File: src/rtl/inputbuf_pingpong.sv
// inputbuf_pingpong
//   Two-bank (ping-pong) packet buffer. A packet of cfg_depth words is stored
//   in one bank and replayed cfg_nfolds times on the output stream while the
//   next packet is written into the other bank. Depth and fold count are
//   clamped to 1..DEPTH / 1..NFOLDS and latched per bank at the packet's
//   first word.
//
//   Optional feature macro: INPUTBUF_TLAST_EN
//     defined   -> m_axis_tlast marks the last word of every fold
//     undefined -> no m_axis_tlast port, no tlast pipeline registers
//
//   Ports
//     aclk, aresetn     clock, asynchronous active-low reset
//     cfg_depth         words in next packet (0 -> 1, >DEPTH -> DEPTH)
//     cfg_nfolds        replays of next packet (0 -> 1, >NFOLDS -> NFOLDS)
//     s_axis_*          input word stream (tvalid/tdata/tready)
//     m_axis_*          output word stream (tvalid/tdata/tready[/tlast])
//     status_occupancy  banks that are full or being replayed (0..2)
module inputbuf_pingpong #(
  parameter int WIDTH      = 16,
  parameter int DEPTH      = 32,
  parameter int NFOLDS     = 8,
  parameter     RAM_STYLE  = "auto",
  localparam int DEPTH_LOG  = $clog2(DEPTH),
  localparam int NFOLDS_LOG = $clog2(NFOLDS)
) (
  input  logic                aclk,
  input  logic                aresetn,
  input  logic [DEPTH_LOG:0]  cfg_depth,
  input  logic [NFOLDS_LOG:0] cfg_nfolds,
  input  logic                s_axis_tvalid,
  input  logic [WIDTH-1:0]    s_axis_tdata,
  output logic                s_axis_tready,
  output logic                m_axis_tvalid,
  output logic [WIDTH-1:0]    m_axis_tdata,
  input  logic                m_axis_tready,
`ifdef INPUTBUF_TLAST_EN
  output logic                m_axis_tlast,
`endif
  output logic [1:0]          status_occupancy
);

  localparam int DW = DEPTH_LOG + 1;
  localparam int FW = NFOLDS_LOG + 1;
  localparam int AW = $clog2(2 * DEPTH);

  // DRAIN: every word of the bank has been read out of the RAM, but the last
  // one has not yet been accepted downstream. The bank must not be re-read
  // or rewritten while in this state.
  typedef enum logic [1:0] {
    BANK_EMPTY,
    BANK_FILLING,
    BANK_FULL,
    BANK_DRAIN
  } bank_state_e;

  bank_state_e           bankState_q [2];
  bank_state_e           bankState_d [2];
  logic [DW-1:0]         bankDepth_q [2];
  logic [FW-1:0]         bankFolds_q [2];

  logic                  wrPtr_q, wrPtr_d;
  logic [DEPTH_LOG-1:0]  wrAddr_q, wrAddr_d;
  logic                  sTready_q, sTready_d;
  logic [1:0]            occ_q, occ_d;

  logic                  rdPtr_q, rdPtr_d;
  logic [DEPTH_LOG-1:0]  rdAddr_q, rdAddr_d;
  logic [NFOLDS_LOG-1:0] rdFold_q, rdFold_d;
  logic                  freePtr_q, freePtr_d;

  logic                  rValid_q, rEnd_q;
  logic [WIDTH-1:0]      rData_q;
  logic                  qValid_q, qEnd_q;
  logic [WIDTH-1:0]      qData_q;
`ifdef INPUTBUF_TLAST_EN
  logic                  rLast_q, qLast_q;
`endif

  logic                  wrFire, wrFirst, wrLast;
  logic [DW-1:0]         wrDepth;
  logic                  pending, qFree, rdEn, qEn, outFire;
  logic                  rdLastAddr, rdLastFold, rdLastWord;
  logic [AW-1:0]         wrIdx, rdIdx;

  function automatic logic [DW-1:0] clampDepth(input logic [DW-1:0] req);
    if (req == '0)              return DW'(1);
    else if (req > DW'(DEPTH))  return DW'(DEPTH);
    else                        return req;
  endfunction

  function automatic logic [FW-1:0] clampFolds(input logic [FW-1:0] req);
    if (req == '0)              return FW'(1);
    else if (req > FW'(NFOLDS)) return FW'(NFOLDS);
    else                        return req;
  endfunction

  // Decode of the current bank states into write/read side events. The
  // first word of a packet uses the live (clamped) config, later words the
  // value latched into the bank.
  always_comb begin
    wrFire     = s_axis_tvalid & sTready_q;
    wrFirst    = (bankState_q[wrPtr_q] == BANK_EMPTY);
    wrDepth    = wrFirst ? clampDepth(cfg_depth) : bankDepth_q[wrPtr_q];
    wrLast     = ({1'b0, wrAddr_q} == wrDepth - DW'(1));

    pending    = (bankState_q[rdPtr_q] == BANK_FULL);
    qFree      = m_axis_tready | ~qValid_q;
    rdEn       = pending & (qFree | ~rValid_q);
    qEn        = rValid_q & qFree;
    outFire    = qValid_q & m_axis_tready;
    rdLastAddr = ({1'b0, rdAddr_q} == bankDepth_q[rdPtr_q] - DW'(1));
    rdLastFold = ({1'b0, rdFold_q} == bankFolds_q[rdPtr_q] - FW'(1));
    rdLastWord = rdLastAddr & rdLastFold;

    wrIdx      = AW'(wrAddr_q) + (wrPtr_q ? AW'(DEPTH) : AW'(0));
    rdIdx      = AW'(rdAddr_q) + (rdPtr_q ? AW'(DEPTH) : AW'(0));
  end

  // Bank next-state. Writer, reader and drain each touch a bank in a
  // different state, so the three updates never collide on one bank.
  always_comb begin
    for (int b = 0; b < 2; b++) bankState_d[b] = bankState_q[b];
    if (wrFire)             bankState_d[wrPtr_q]   = wrLast ? BANK_FULL : BANK_FILLING;
    if (rdEn && rdLastWord) bankState_d[rdPtr_q]   = BANK_DRAIN;
    if (outFire && qEnd_q)  bankState_d[freePtr_q] = BANK_EMPTY;
  end

  // Pointer/counter next-state and the values behind the registered outputs.
  always_comb begin
    wrPtr_d   = wrPtr_q;
    wrAddr_d  = wrAddr_q;
    rdPtr_d   = rdPtr_q;
    rdAddr_d  = rdAddr_q;
    rdFold_d  = rdFold_q;
    freePtr_d = (outFire && qEnd_q) ? ~freePtr_q : freePtr_q;
    if (wrFire) begin
      if (wrLast) begin
        wrAddr_d = '0;
        wrPtr_d  = ~wrPtr_q;
      end else begin
        wrAddr_d = wrAddr_q + DEPTH_LOG'(1);
      end
    end
    if (rdEn) begin
      if (rdLastAddr) begin
        rdAddr_d = '0;
        if (rdLastFold) begin
          rdFold_d = '0;
          rdPtr_d  = ~rdPtr_q;
        end else begin
          rdFold_d = rdFold_q + NFOLDS_LOG'(1);
        end
      end else begin
        rdAddr_d = rdAddr_q + DEPTH_LOG'(1);
      end
    end
    sTready_d = (bankState_d[wrPtr_d] == BANK_EMPTY) ||
                (bankState_d[wrPtr_d] == BANK_FILLING);
    occ_d = '0;
    for (int b = 0; b < 2; b++) begin
      if (bankState_d[b] == BANK_FULL || bankState_d[b] == BANK_DRAIN) occ_d = occ_d + 2'd1;
    end
  end

  // State register for banks, pointers, per-bank config and output pipeline.
  always_ff @(posedge aclk or negedge aresetn) begin
    if (!aresetn) begin
      for (int b = 0; b < 2; b++) begin
        bankState_q[b] <= BANK_EMPTY;
        bankDepth_q[b] <= '0;
        bankFolds_q[b] <= '0;
      end
      wrPtr_q   <= 1'b0;
      wrAddr_q  <= '0;
      sTready_q <= 1'b0;
      occ_q     <= '0;
      rdPtr_q   <= 1'b0;
      rdAddr_q  <= '0;
      rdFold_q  <= '0;
      freePtr_q <= 1'b0;
      rValid_q  <= 1'b0;
      rEnd_q    <= 1'b0;
      qValid_q  <= 1'b0;
      qEnd_q    <= 1'b0;
      qData_q   <= '0;
    end else begin
      bankState_q <= bankState_d;
      if (wrFire && wrFirst) begin
        bankDepth_q[wrPtr_q] <= clampDepth(cfg_depth);
        bankFolds_q[wrPtr_q] <= clampFolds(cfg_nfolds);
      end
      wrPtr_q   <= wrPtr_d;
      wrAddr_q  <= wrAddr_d;
      sTready_q <= sTready_d;
      occ_q     <= occ_d;
      rdPtr_q   <= rdPtr_d;
      rdAddr_q  <= rdAddr_d;
      rdFold_q  <= rdFold_d;
      freePtr_q <= freePtr_d;
      rValid_q  <= rdEn | (rValid_q & ~qEn);
      qValid_q  <= qEn | (qValid_q & ~m_axis_tready);
      if (rdEn) rEnd_q <= rdLastWord;
      if (qEn) begin
        qEnd_q  <= rEnd_q;
        qData_q <= rData_q;
      end
    end
  end

`ifdef INPUTBUF_TLAST_EN
  // End-of-fold flag travels alongside the data through both stages.
  always_ff @(posedge aclk or negedge aresetn) begin
    if (!aresetn) begin
      rLast_q <= 1'b0;
      qLast_q <= 1'b0;
    end else begin
      if (rdEn) rLast_q <= rdLastAddr;
      if (qEn)  qLast_q <= rLast_q;
    end
  end
  assign m_axis_tlast = qLast_q;
`endif

  // Storage for both banks; bank 1 lives at offset DEPTH. The synchronous
  // read register is kept reset-free so the array maps onto block RAM.
  if (RAM_STYLE == "block") begin : gRamBlock
    (* ram_style = "block" *) logic [WIDTH-1:0] mem [2*DEPTH];
    always_ff @(posedge aclk) begin
      if (wrFire) mem[wrIdx] <= s_axis_tdata;
      if (rdEn)   rData_q    <= mem[rdIdx];
    end
  end else if (RAM_STYLE == "distributed") begin : gRamDist
    (* ram_style = "distributed" *) logic [WIDTH-1:0] mem [2*DEPTH];
    always_ff @(posedge aclk) begin
      if (wrFire) mem[wrIdx] <= s_axis_tdata;
      if (rdEn)   rData_q    <= mem[rdIdx];
    end
  end else begin : gRamAuto
    (* ram_style = "auto" *) logic [WIDTH-1:0] mem [2*DEPTH];
    always_ff @(posedge aclk) begin
      if (wrFire) mem[wrIdx] <= s_axis_tdata;
      if (rdEn)   rData_q    <= mem[rdIdx];
    end
  end

  assign s_axis_tready    = sTready_q;
  assign m_axis_tvalid    = qValid_q;
  assign m_axis_tdata     = qData_q;
  assign status_occupancy = occ_q;

endmodule

File: config.mk
export PLATFORM = ihp-sg13g2
export DESIGN_NAME = inputbuf_pingpong
export DESIGN_NICKNAME = d
export VERILOG_FILES = /design/src/rtl/inputbuf_pingpong.sv
export SDC_FILE = /design/constraint.sdc
export NUM_CORES = 1
export LEC_CHECK = 0
export BUFFER_PORTS_ARGS = -buffer_cell sg13g2_buf_2
export CAP_MARGIN = 20
export CELL_PAD_IN_SITES_DETAIL_PLACEMENT = 0
export CELL_PAD_IN_SITES_GLOBAL_PLACEMENT = 2
export CORE_MARGIN = 24
export CORE_UTILIZATION = 44
export DETAILED_ROUTE_END_ITERATION = 8
export MAX_ROUTING_LAYER = Metal4
export PLACE_DENSITY_LB_ADDON = 0.12
export SYNTH_ARGS = -nofsm -noshare
export SYNTH_HDL_FRONTEND = slang
export SYNTH_SLANG_ARGS = --single-unit
File: constraint.sdc
create_clock -name aclk -period 1.85 [get_ports aclk]
set_input_delay 0.37 -clock aclk [delete_from_list [all_inputs] [get_ports aclk]]
set_output_delay 0.37 -clock aclk [all_outputs]
set_load 0.01 [all_outputs]
==> summary.txt, run 1 <==
Setup path
  – R2R depth: 11
  – Flop-to-flop setup slack: 0.02 ns
  – Worst setup SP type: flip-flop
  – Crit end category: flip-flop
  – CP required: 2.14 ns
  – CP Data Arrival Time: 2.12 ns
  – FF-to-FF End: s_axis_tready
  – Crit path kind: reg -> reg
  – Start of the worst register-to-register path: wrPtr_q
  – Largest fanout on the critical path: 6

Timing
  – Crit share post-route: 99.1%
  – Slew of the pin with the lowest slew margin: between 0.3 and 0.4 ns
  – Unrepaired setup endpoints after global routing: true
  – Pins Over Slew Limit: 0
  – Setup Viol. Count Final: 0
  – Slew HR: 85.6%
  – Max-fanout violation count: 2
  – Final Hold Viols: 0
  – Crit path time final: between 1.5 and 2 ns
  – Final WS setup: 0.0158 ns
  – Upper clock frequency limit: 0.545 GHz
  – Post-route clock skew: 0.0139 ns

Die
  – Die height: approximately 510 um
  – Starting Density: between 40 and 50%
  – Total core area: approximately 210000 sq um
  – # IOs: 50
  – # rows: roughly 120
  – Die Width: between 500 and 600 um
  – Tap cells: 0
  – Die area: 259000 sq um

Placed design
  – IO buf count: 49
  – Dpl ws: -0.163 ns
  – GPL Wtd Cong: between 0.5 and 0.6
  – Dpl hpwl: 153000 um

Cells and area
  – Final net count: 5008
  – Share of layout cells above drive strength 1: around 13%
  – Fill count: 10417
  – Area grow syn2layout: 24.2%

Global route
  – Vias in the first global route: 33297
  – GRT Total Usage: approximately 14%
  – First-pass GRT wire length: 289000 um
  – Largest net degree at the start of global routing: 17
  – GR Overflow Total: 0
  – Initial antenna violation count: 4

Routing
  – Iter 0 DRT Violations: 1201
  – Total Wirelength: 205000 um
  – DR pass1 iterations: 5
  – Drt via density: 6.00
  – Remaining DRCs: 0
  – Routed via count: 29945
  – Number of antenna-violating nets in the routed design: 0
  – Wirelength per Cell: slightly above 40 um

Power
  – Peak VDD IR: approximately 18 mV
  – Final Power: 79.7 mW
  – Static Leak: 6830 nW
  – PD cells: 688 nW/um^2

Logic synthesis
  – Post-synthesis register bit count: 1103
  – Top post-synthesis cells by area: dfrbpq_1 58%, mux2_1 22%, mux4_1 12%
  – Top-count cell post-synth: mux2_1
  – Syn Inst Count: 3394
  – Yosys top cell by area: dfrbpq_1
  – Average cell area after synthesis: ~28 sq um
  – Post-Syn Area: 93400 sq um
  – Cell variety after synth: 41
  – Top cells by count, synth: 1133 x mux2_1, 1103 x dfrbpq_1, 286 x mux4_1, 250 x buf_1, 119 x buf_2
  – Sequential share of the synthesized area: 57.9%
  – Ys Warns: 1
  – Primary FF master, synth: dfrbpq_1
  – Post-synth top area share: between 50% and 60%

CTS
  – Num Clock Sinks: 1103
  – Clock buffer depth: 4
  – Num CTS Buffers: roughly 190
  – Root Buffer: buf_16
  – CTS tree: built
  – Clk Latency, worst-skew pair: 0.42 ns
  – H-tree depth: 5
  – Clock Pin Slew Worst Setup and Hold Paths: 0.03 ns

Flow run
  – Max Cap Violations: 0

Outcome
  – Failing checks: fanout limit
  – Outcome: finished with violations

Worst hold path
  – Worst hold path class: in -> reg
  – Hold path depth: 2
  – Hold Path Origin: cfg_nfolds[3]
  – WHS Endpoint: bankFolds_q[3]
power breakdown:
group,internal (mW),switching (mW),total (mW)
clock,15.5,7.63,23.1
sequential,43.1,2.66,45.8
combinational,6.79,4.04,10.8
layout by cell type, fill, tap and decap left out, types with 2 or more instances in the layout:
master | Yosys | final
a21o_1 | 5 | 5
a21oi_1 | 38 | 32
a21oi_2 | 3 | 9
a221oi_1 | 13 | 13
a22oi_1 | 23 | 23
and2_1 | 23 | 23
and3_1 | 3 | 3
and4_1 | 2 | 2
antennanp | 0 | 2
buf_1 | 250 | 323
buf_16 | 4 | 213
buf_2 | 119 | 177
buf_4 | 13 | 84
buf_8 | 8 | 150
dfrbpq_1 | 1103 | 1099
dfrbpq_2 | 0 | 4
inv_1 | 13 | 12
inv_2 | 2 | 4
mux2_1 | 1133 | 1130
mux2_2 | 5 | 8
mux4_1 | 286 | 286
nand2_1 | 63 | 61
nand2_2 | 0 | 2
nand2b_1 | 21 | 21
nand3_1 | 21 | 21
nor2_1 | 108 | 102
nor2_2 | 1 | 7
nor2b_1 | 13 | 13
nor3_1 | 12 | 9
nor3_2 | 2 | 5
nor4_2 | 2 | 2
o21ai_1 | 61 | 61
or2_1 | 8 | 8
or3_1 | 3 | 3
or4_1 | 3 | 3
tiehi | 1 | 1040
xnor2_1 | 16 | 16
xor2_1 | 7 | 7
sequential cells by signal (all words and copies together), names as in the netlist, 2 cells and up:
| signal | cells |
|---|---|
| bankDepth_q | 12 |
| bankFolds_q | 8 |
| bankState_q | 4 |
| gRamAuto.mem | 1024 |
| m_axis_tdata | 16 |
| rData_q | 16 |
| rdAddr_q | 5 |
| rdFold_q | 3 |
| status_occupancy | 2 |
| wrAddr_q | 5 |
metal layers:
layer | track usage (%) | wire (um)
Metal4 | 0.0927 | 2210
Metal5 | - | 0
Metal2 | 22.9 | 104000
Metal3 | 17.9 | 98700
worst max-delay path, cell delays in order (launching register included):
cell      delay (ns)
dfrbpq_2        0.20
buf_2           0.09
a21oi_2         0.16
buf_1           0.12
mux2_1          0.17
xnor2_1         0.08
mux2_1          0.19
a221oi_1        0.14
buf_2           0.14
and2_2          0.11
xor2_1          0.14
mux2_1          0.19
cell type report:
type	instances	area, sq um	area share [%]
Antenna cell	2	10.9	0.00939
Clock inverter	1	5.44	0.00470
Inverter	15	88.9	0.0767
Timing Repair Buffer	750	9430	8.14
Clock buffer	197	8940	7.71
Multi-Input combinational cell	1881	35900	30.9
Sequential cell	1103	54000	46.6
Tie cell	1040	7550	6.51
kinds of logic (layout without fill, tap and decap cells):
| kind of cell | after synthesis | after routing | synth area share, % |
|---|---|---|---|
| multiplexers | 1424 | 1424 | 33.8 |
| other | 1 | 1042 | 0.00777 |
| AO/OA/AOI/OAI | 143 | 143 | 1.55 |
| XOR/XNOR | 23 | 23 | 0.358 |
| AND/OR/NAND/NOR | 291 | 291 | 2.61 |
| flip-flops | 1103 | 1103 | 57.9 |
| buffers and inverters | 409 | 963 | 3.79 |
worst max path at each step:
| stage | from | to | slack [ns] | depth (start not counted) |
|---|---|---|---|---|
| 6_report | wrPtr_q | s_axis_tready | 0.02 | 11 |
| 5_1_grt | wrPtr_q | s_axis_tready | -0.09 | 11 |
| 4_1_cts | rdAddr_q[1] | rData_q[10] | 0.002 | 11 |
| 3_5_place_dp | rdAddr_q[4] | rData_q[0] | -0.16 | 9 |
| 3_3_place_gp | cfg_depth[4] | s_axis_tready | -0.1 | 11 |
| 2_1_floorplan | cfg_depth[4] | s_axis_tready | 0.01 | 12 |
metrics by stage:
step / utilization [%] / cell area [sq um] / setup TNS [ns] / hold slack [ns] / cells
5_1_grt: 55.1 / 116000 / -0.308 / 0.0889 / 4987
4_1_cts: 54.9 / 116000 / 0 / 0.0933 / 4978
2_1_floorplan: - / 101000 / 0 / 0.262 / 4433
3_3_place_gp: 50.6 / 107000 / -0.354 / 0.287 / 4772
3_5_place_dp: 50.6 / 107000 / -1.51 / 0.290 / 4775
6_report: 55.1 / 116000 / 0 / 0.198 / 4989
what timing repair did:
action,in CTS,in global routing
hold buffers,0,0
pin swaps,3,16
hold endpoints to repair,0,0
gates cloned,0,0
resized for setup,8,42
endpoints found under the setup margin,27,51
setup buffers,5,9
Note: power is estimated with default switching activity, not from simulation.
==> inputs of run 2 (changes only) <==
--- a/config.mk
+++ b/config.mk
@@ -5,12 +5,13 @@
 export SDC_FILE = /design/constraint.sdc
 export NUM_CORES = 1
 export LEC_CHECK = 0
+export ABC_AREA = 1
 export BUFFER_PORTS_ARGS = -buffer_cell sg13g2_buf_2
 export CAP_MARGIN = 20
 export CELL_PAD_IN_SITES_DETAIL_PLACEMENT = 0
 export CELL_PAD_IN_SITES_GLOBAL_PLACEMENT = 2
 export CORE_MARGIN = 24
-export CORE_UTILIZATION = 44
+export CORE_UTILIZATION = 38
 export DETAILED_ROUTE_END_ITERATION = 8
 export MAX_ROUTING_LAYER = Metal4
 export PLACE_DENSITY_LB_ADDON = 0.12
==> run 2 against run 1 <==
The flow finishes with violations (fanout limit, setup timing). Final cell count grew 56%. Count of clock-buffer cells in the layout is the same. Sequential share of layout area down 2.1 points. Power is 29% lower. Routed wire length up 26%. Highest routed layer unchanged. Non-clock buffer count up 524. Critical endpoint is now rData_q[1]. Setup slack got worse by 0.023 ns. Critical path type unchanged. Sequential power decreased by 30%. Critical path depth unchanged. Die area rose by 15%.
==> summary.txt, run 2 <==
CTS
  – Num Clock Sinks: 1103 (unchanged)
  – Clock buffer depth: 4 (unchanged)
  – Clock Pin Slew Worst Setup and Hold Paths: 0.03 ns (about the same)
  – H-tree depth: 5 (unchanged)
  – Num CTS Buffers: 187 (unchanged)
  – Clk Latency, worst-skew pair: 0.44 ns (+0.02 ns)
  – Root Buffer: buf_16
  – CTS tree: built

Timing
  – Upper clock frequency limit: 0.538 GHz (-1.2%)
  – Post-route clock skew: 0.0128 ns (-0.00105 ns)
  – Final Hold Viols: 0 (unchanged)
  – Slew HR: 79.2% (-6.4 points)
  – Pins Over Slew Limit: 0 (unchanged)
  – Final WS setup: -0.00742 ns (-0.0232 ns)
  – Unrepaired setup endpoints after global routing: true
  – Crit path time final: 1.86 ns (+0.0232 ns)
  – Max-fanout violation count: 1 (-1)
  – Crit share post-route: 100% (+1.3 points)
  – Worst hold slack: 0.134 ns (-0.0636 ns)
  – Setup Viol. Count Final: 2 (+2)
  – Slew of the pin with the lowest slew margin: 0.522 ns (+0.161 ns)

Cells and area
  – Core Util, Final: 49.3% (-5.7 points)
  – Most flop-heavy register: gRamAuto.mem
  – Share of layout cells above drive strength 1: 13.2% (-0.21 points)
  – Most common cell after layout, fill and taps aside: nand2_1
  – Final net count: 7790 (+56%)
  – Fill count: 14404 (+38%)
  – Most frequent cells in the layout: 1316 x nand2_1, 1278 x o21ai_1, 1099 x dfrbpq_1
  – Max reg flops: 1024 (unchanged)
  – Diodes inserted: 0 (-2)
  – Area grow syn2layout: 29.0%

Setup path
  – Slowest CP cell: dfrbpq_2
  – Worst setup SP type: flip-flop
  – CP required: 2.16 ns (+0.02 ns)
  – Crit path kind: reg -> reg
  – Crit end category: flip-flop
  – CP most frequent cell: o21ai_1
  – Max incr delay on CP: 0.21 ns (about the same)
  – CP delay by family, top: compound AO/OA/AOI/OAI gates
  – CP bufs+invs: 5 (+2)
  – Largest fanout on the critical path: 8 (+2)
  – Critical-path cell list: buf_1 > buf_4 > buf_4 > buf_1 > o21ai_1 > nand3_1 > a221oi_1 > buf_2 > a21oi_2 > o21ai_1 > o21ai_1
  – CP Data Arrival Time: 2.16 ns (+0.04 ns)

Die
  – Die area: 298000 sq um (+15%)
  – Tap cells: 0 (unchanged)
  – # IOs: 50 (unchanged)
  – # rows: 131 (+8.3%)
  – Starting Density: 38.2% (-6.1 points)
  – Die height: 546 um (+7.3%)
  – Total core area: 246000 sq um (+17%)
  – Die Width: 546 um (+7.3%)

Worst hold path
  – Worst hold path class: in -> reg

Logic synthesis
  – Post-Syn Area: 94100 sq um (+0.84%)
  – Compound-Gate Fraction of Synth Area: 18.2% (+17 points)
  – Cell variety after synth: 37 (-9.8%)
  – Ys Warns: 1 (unchanged)
  – Top-count cell post-synth: nand2_1
  – Syn Inst Count: 5866 (+73%)
  – Largest family of logic cells by synthesized area: compound AO/OA/AOI/OAI gates
  – Xor/xnor cell area share of the yosys netlist: 0.231% (-0.13 points)
  – Average cell area after synthesis: 16.0 sq um (-42%)
  – Primary FF master, synth: dfrbpq_1
  – Multiplexer area fraction after synthesis: 0.598% (-33 points)
  – Sequential share of the synthesized area: 57.4% (-0.48 points)
  – Post-synth top area share: 57.4% (-0.48 points)
  – Top post-synthesis cells by area: dfrbpq_1 57%, o21ai_1 12%, nand2_1 10%
  – Yosys top cell by area: dfrbpq_1
  – Post-synthesis simple-gate area fraction: 16.9% (+14 points)
  – Post-synthesis register bit count: 1103 (unchanged)
  – Top cells by count, synth: 1333 x nand2_1, 1278 x o21ai_1, 1103 x dfrbpq_1, 500 x buf_1, 346 x a21oi_1

Global route
  – GR Overflow Total: 0 (unchanged)
  – Vias in the first global route: 46126 (+39%)
  – Initial antenna violation count: 5 (+1)
  – GRT Total Usage: 15.2% (+1.2 points)
  – Largest net degree at the start of global routing: 17 (unchanged)
  – First-pass GRT wire length: 369000 um (+28%)

Flow run
  – Max Cap Violations: 0 (unchanged)

Placed design
  – GPL Wtd Cong: 0.567 (-5.5%)
  – Dpl hpwl: 198000 um (+29%)
  – IO buf count: 49 (unchanged)

Routing
  – DR pass1 iterations: 5 (unchanged)
  – Iter 0 DRT Violations: 2150 (+79%)
  – Remaining DRCs: 0 (unchanged)
  – Number of antenna-violating nets in the routed design: 0 (unchanged)
  – Total Wirelength: 259000 um (+26%)
  – Routed via count: 44963 (+50%)
  – Wirelength per Cell: 33.3 um (-19%)
  – Drt via density: 5.79 (-3.6%)

Power
  – Static Leak: 8500 nW (+24%)
  – Peak VDD IR: 20.8 mV (+19%)
  – PD cells: 464 nW/um^2 (-33%)

Outcome
  – Failing checks: fanout limit, setup timing
  – Outcome: finished with violations
[run 2: per-stage QoR]
stage	TNS (ns)	cell area [sq um]	cells	setup slack [ns]	power (mW)
after floorplan	0	102000	6905	0.256	32.8
after global placement	-1.91	111000	7528	-0.200	33.2
after detailed placement	-3.22	111000	7531	-0.242	33.2
after CTS	-0.0136	120000	7738	-0.00896	56.5
after global routing	-0.470	121000	7769	-0.0985	57.5
final	-0.0148	121000	7769	-0.00742	56.3
[run 2: where the power goes]
| part | switching (mW) | total, mW | internal [mW] |
|---|---|---|---|
| Sequential | 0.000000000000000127 | 32.2 | 32.2 |
| Combinational | 0.646 | 0.789 | 0.142 |
| Clock | 7.87 | 23.4 | 15.5 |
[run 2: cells by family (layout without fill, tap and decap cells)]
group                     after synthesis  count (layout)
AOI/OAI and AO/OA                    1820            1820
and+or+nand+nor                      2024            2024
buffers and inverters                 872            1736
xor gates and xnor gates               15              15
other                                   1            1040
muxes                                  31              31
DFF                                  1103            1103
[run 2: worst min-delay path: cells and delay by family]
| kind | cells | cell delay, ns |
|---|---|---|
| buffers and inverters | 1 | 0.07 |
| and+or+nand+nor | 1 | 0.04 |
| AOI/OAI and AO/OA | 1 | 0.04 |
[run 2: timing repair]
item,CTS,global route
gates resized for setup,46,132
setup buffers,10,35
endpoints found under the hold margin,1,0
hold buffers,1,0
pin swaps,16,67
endpoints found under the setup margin,22,42
[run 2: layout make-up]
type / instances / area, sq um / share of cell area (%)
clock buffer: 197 / 8940 / 7.36
clock inverter: 1 / 5.44 / 0.00448
inverter: 264 / 1550 / 1.27
multi-input combinational: 3890 / 34000 / 28.0
sequential: 1103 / 54000 / 44.5
tie: 1040 / 7550 / 6.22
timing repair buffer: 1274 / 15300 / 12.6
[run 2: final timing paths]
path	from	to	slack [ns]	cells after the start
worst max register to register	rdAddr_q[1]	rData_q[1]	-0.007	11
worst min register to register	gRamAuto.mem[5][1]	gRamAuto.mem[5][1]	0.28	2
max in group asynchronous	aresetn	rdAddr_q[3]	1.09	3
worst max-delay path	rdAddr_q[1]	rData_q[1]	-0.007	11
worst min-delay path	cfg_nfolds[2]	bankFolds_q[2]	0.13	3
min in group asynchronous	aresetn	bankDepth_q[10]	0.23	1
[run 2: metal layers]
layer / vias up / global-route usage, % / wire [um]
Metal1: 23317 / - / -
Metal2: 21046 / 24.7 / 129000
Metal3: 600 / 19.6 / 125000
Metal4: 0 / 0.0803 / 4610
Metal5: - / - / 0
==> inputs of run 3 (changes only) <==
--- a/config.mk
+++ b/config.mk
@@ -15,6 +15,8 @@
 export DETAILED_ROUTE_END_ITERATION = 8
 export MAX_ROUTING_LAYER = Metal4
 export PLACE_DENSITY_LB_ADDON = 0.12
+export SLEW_MARGIN = 20
 export SYNTH_ARGS = -nofsm -noshare
 export SYNTH_HDL_FRONTEND = slang
 export SYNTH_SLANG_ARGS = --single-unit
+export TNS_END_PERCENT = 1
==> constraint.sdc (replaced) <==
create_clock -name aclk -period 1.85 [get_ports aclk]
set_input_delay 0.185 -clock aclk [delete_from_list [all_inputs] [get_ports aclk]]
set_output_delay 0.185 -clock aclk [all_outputs]
set_load 0.01 [all_outputs]
==> run 3 against run 2 <==
The flow still finishes with violations (fanout limit, setup timing). Global-route usage is essentially flat. Power is essentially flat. Flip-flop and latch count is the same. Critical path type unchanged. Critical endpoint is now rData_q[15]. Largest power group unchanged.
==> summary.txt, run 3 (same netlist as run 2, synthesis figures left out) <==
Die
  – Tap cells: 0 (unchanged)
  – Die height: 546 um (unchanged)
  – Die area: 298000 sq um (unchanged)
  – # rows: 131 (unchanged)
  – Total core area: 246000 sq um (unchanged)
  – Die Width: 546 um (unchanged)
  – Starting Density: 38.2% (unchanged)
  – # IOs: 50 (unchanged)

CTS
  – Root Buffer: buf_16
  – Clock buffer depth: 4 (unchanged)
  – CTS tree: built
  – Num Clock Sinks: 1103 (unchanged)
  – Num CTS Buffers: 187 (unchanged)
  – Clock Pin Slew Worst Setup and Hold Paths: 0.03 ns (about the same)
  – Clk Latency, worst-skew pair: 0.44 ns (about the same)
  – H-tree depth: 5 (unchanged)

Power
  – PD cells: 468 nW/um^2 (+0.97%)
  – Int Power: 47.8 mW (about the same)
  – Clk network pwr share: 41.5% (about the same)
  – Sequential share of power: 57.1% (about the same)
  – Logic pwr share: 1.4% (about the same)
  – NetSw: 8.54 mW (+0.32%)
  – Peak VDD IR: 29.7 mV (+43%)
  – Final Power: 56.4 mW (about the same)
  – Sw frac: 15.2% (+0.041 points)
  – Static Leak: 8560 nW (+0.65%)

Cells and area
  – Share of layout cells above drive strength 1: 11.9% (-1.2 points)
  – Area grow syn2layout: 27.8%
  – Most flop-heavy register: gRamAuto.mem
  – Most common cell after layout, fill and taps aside: nand2_1
  – Most frequent cells in the layout: 1321 x nand2_1, 1278 x o21ai_1, 1098 x dfrbpq_1
  – Final net count: 7773 (-0.22%)
  – Diodes inserted: 0 (unchanged)
  – Max reg flops: 1024 (unchanged)

Setup path
  – Crit end category: flip-flop
  – Largest fanout on the critical path: 8 (unchanged)
  – Crit path kind: reg -> reg
  – CP Data Arrival Time: 2.17 ns (about the same)
  – CP required: 2.16 ns (about the same)
  – Worst setup SP type: flip-flop

Routing
  – Iter 0 DRT Violations: 2195 (+2.1%)
  – Number of antenna-violating nets in the routed design: 0 (unchanged)
  – Wirelength per Cell: 33.4 um (+0.18%)
  – Routed via count: 45016 (+0.12%)
  – DR pass1 iterations: 5 (unchanged)
  – Wire length on Metal4: 5760 um (+25%)
  – Drt via density: 5.81 (+0.34%)
  – Metal3 WL: 127000 um (+1.7%)
  – Remaining DRCs: 0 (unchanged)
  – Metal2 Wirelength: 126000 um (-2.6%)
  – Total Wirelength: 259000 um (about the same)

Timing
  – Pins Over Slew Limit: 0 (unchanged)
  – Slew HR: 74.5% (-4.7 points)
  – Slew of the pin with the lowest slew margin: 0.639 ns (+0.117 ns)
  – Upper clock frequency limit: 0.536 GHz (-0.45%)
  – Crit share post-route: 101% (+0.45 points)
  – Worst hold slack: 0.0732 ns (-0.0610 ns)
  – Crit path time final: 1.87 ns (+0.00833 ns)
  – Setup Viol. Count Final: 1 (-1)
  – Max-fanout violation count: 1 (unchanged)
  – Post-route clock skew: 0.0162 ns (+0.00339 ns)
  – Final WS setup: -0.0157 ns (-0.00833 ns)
  – Final Hold Viols: 0 (unchanged)
  – Unrepaired setup endpoints after global routing: true

Placed design
  – Dpl ws: -0.436 ns (-0.195 ns)
  – IO buf count: 49 (unchanged)
  – Dpl hpwl: 198000 um (about the same)
  – GPL Wtd Cong: 0.574 (+1.3%)

Global route
  – Initial antenna violation count: 2 (-3)
  – GR Overflow Total: 0 (unchanged)
  – Largest net degree at the start of global routing: 17 (unchanged)
  – First-pass GRT wire length: 368000 um (about the same)
  – GRT Total Usage: 15.2% (about the same)
  – Vias in the first global route: 46119 (-0.015%)

Flow run
  – Max Cap Violations: 0 (unchanged)

Outcome
  – Failing checks: fanout limit, setup timing
  – Outcome: finished with violations

Worst hold path
  – Worst hold path class: in -> reg
==> run 3: changes by cell type in the layout (fill, tap and decap cells not counted), sizes merged <==
cell,delta
dlygate4sd3,+14
buf,-31
==> run 3: power groups by stage <==
stage                     clock, mW  sequential [mW]  combinational (mW)
after global placement            0             32.4               0.759
after floorplan                   0             32.4               0.399
after CTS                      23.6             32.2               0.776
after detailed placement          0             32.4               0.757
final                          23.4             32.2               0.798
after global routing           24.5             32.2               0.906
==> run 3: path summary, 6_finish.rpt <==
kind / startpoint / end / slack [ns] / cells past startpoint
worst max register to register: rdAddr_q[0] / rData_q[15] / -0.02 / 14
worst min-delay path: s_axis_tdata[1] / gRamAuto.mem[28][1] / 0.07 / 3
worst min register to register: gRamAuto.mem[55][10] / gRamAuto.mem[55][10] / 0.28 / 2
max in group asynchronous: aresetn / rdAddr_q[0] / 0.86 / 4
min in group asynchronous: aresetn / bankFolds_q[6] / 0.39 / 2
worst max-delay path: rdAddr_q[0] / rData_q[15] / -0.02 / 14
==> run 3: stage by stage <==
stage | area (sq um) | instances | setup TNS (ns) | utilization [%]
6_report | 120000 | 7752 | -0.0157 | 48.9
5_1_grt | 120000 | 7752 | -0.681 | 48.9
3_5_place_dp | 110000 | 7525 | -1.72 | 44.8
4_1_cts | 120000 | 7742 | -0.0848 | 48.7
2_1_floorplan | 102000 | 6905 | 0 | -
3_3_place_gp | 110000 | 7522 | -0.838 | 44.8
==> run 3: worst max-delay path: stages (launching register included) <==
cell	delay [ns]
dfrbpq_2	0.22
buf_1	0.09
nor2_2	0.05
buf_1	0.12
buf_8	0.10
buf_4	0.11
buf_8	0.10
o21ai_1	0.04
a21oi_1	0.06
nor3_2	0.14
nand2_1	0.08
a22oi_1	0.10
o21ai_1	0.11
o21ai_1	0.32
o21ai_1	0.10
==> run 3: area by class of cell <==
type                       count  area (sq um)
multi-input combinational   3890         34000
sequential                  1103         54000
clock inverter                 1          5.44
inverter                     264          1530
timing repair buffer        1257         14300
fill                       14395        126000
clock buffer                 197          8940
tie                         1040          7550
==> run 3: per-layer routing <==
layer	vias up	share of wire (%)	GRT usage, %
Metal2	21045	49	24.4
Metal3	662	49	19.9
Metal4	0	2.2	0.147
Metal1	23309	-	-
Metal5	-	0	-
==> run 3: timing repair <==
action	CTS	global route
hold buffers	15	0
setup buffers	7	13
endpoints found under the setup margin	15	58
endpoints found under the hold margin	31	0
pin swaps	12	32
gates resized for setup	53	67
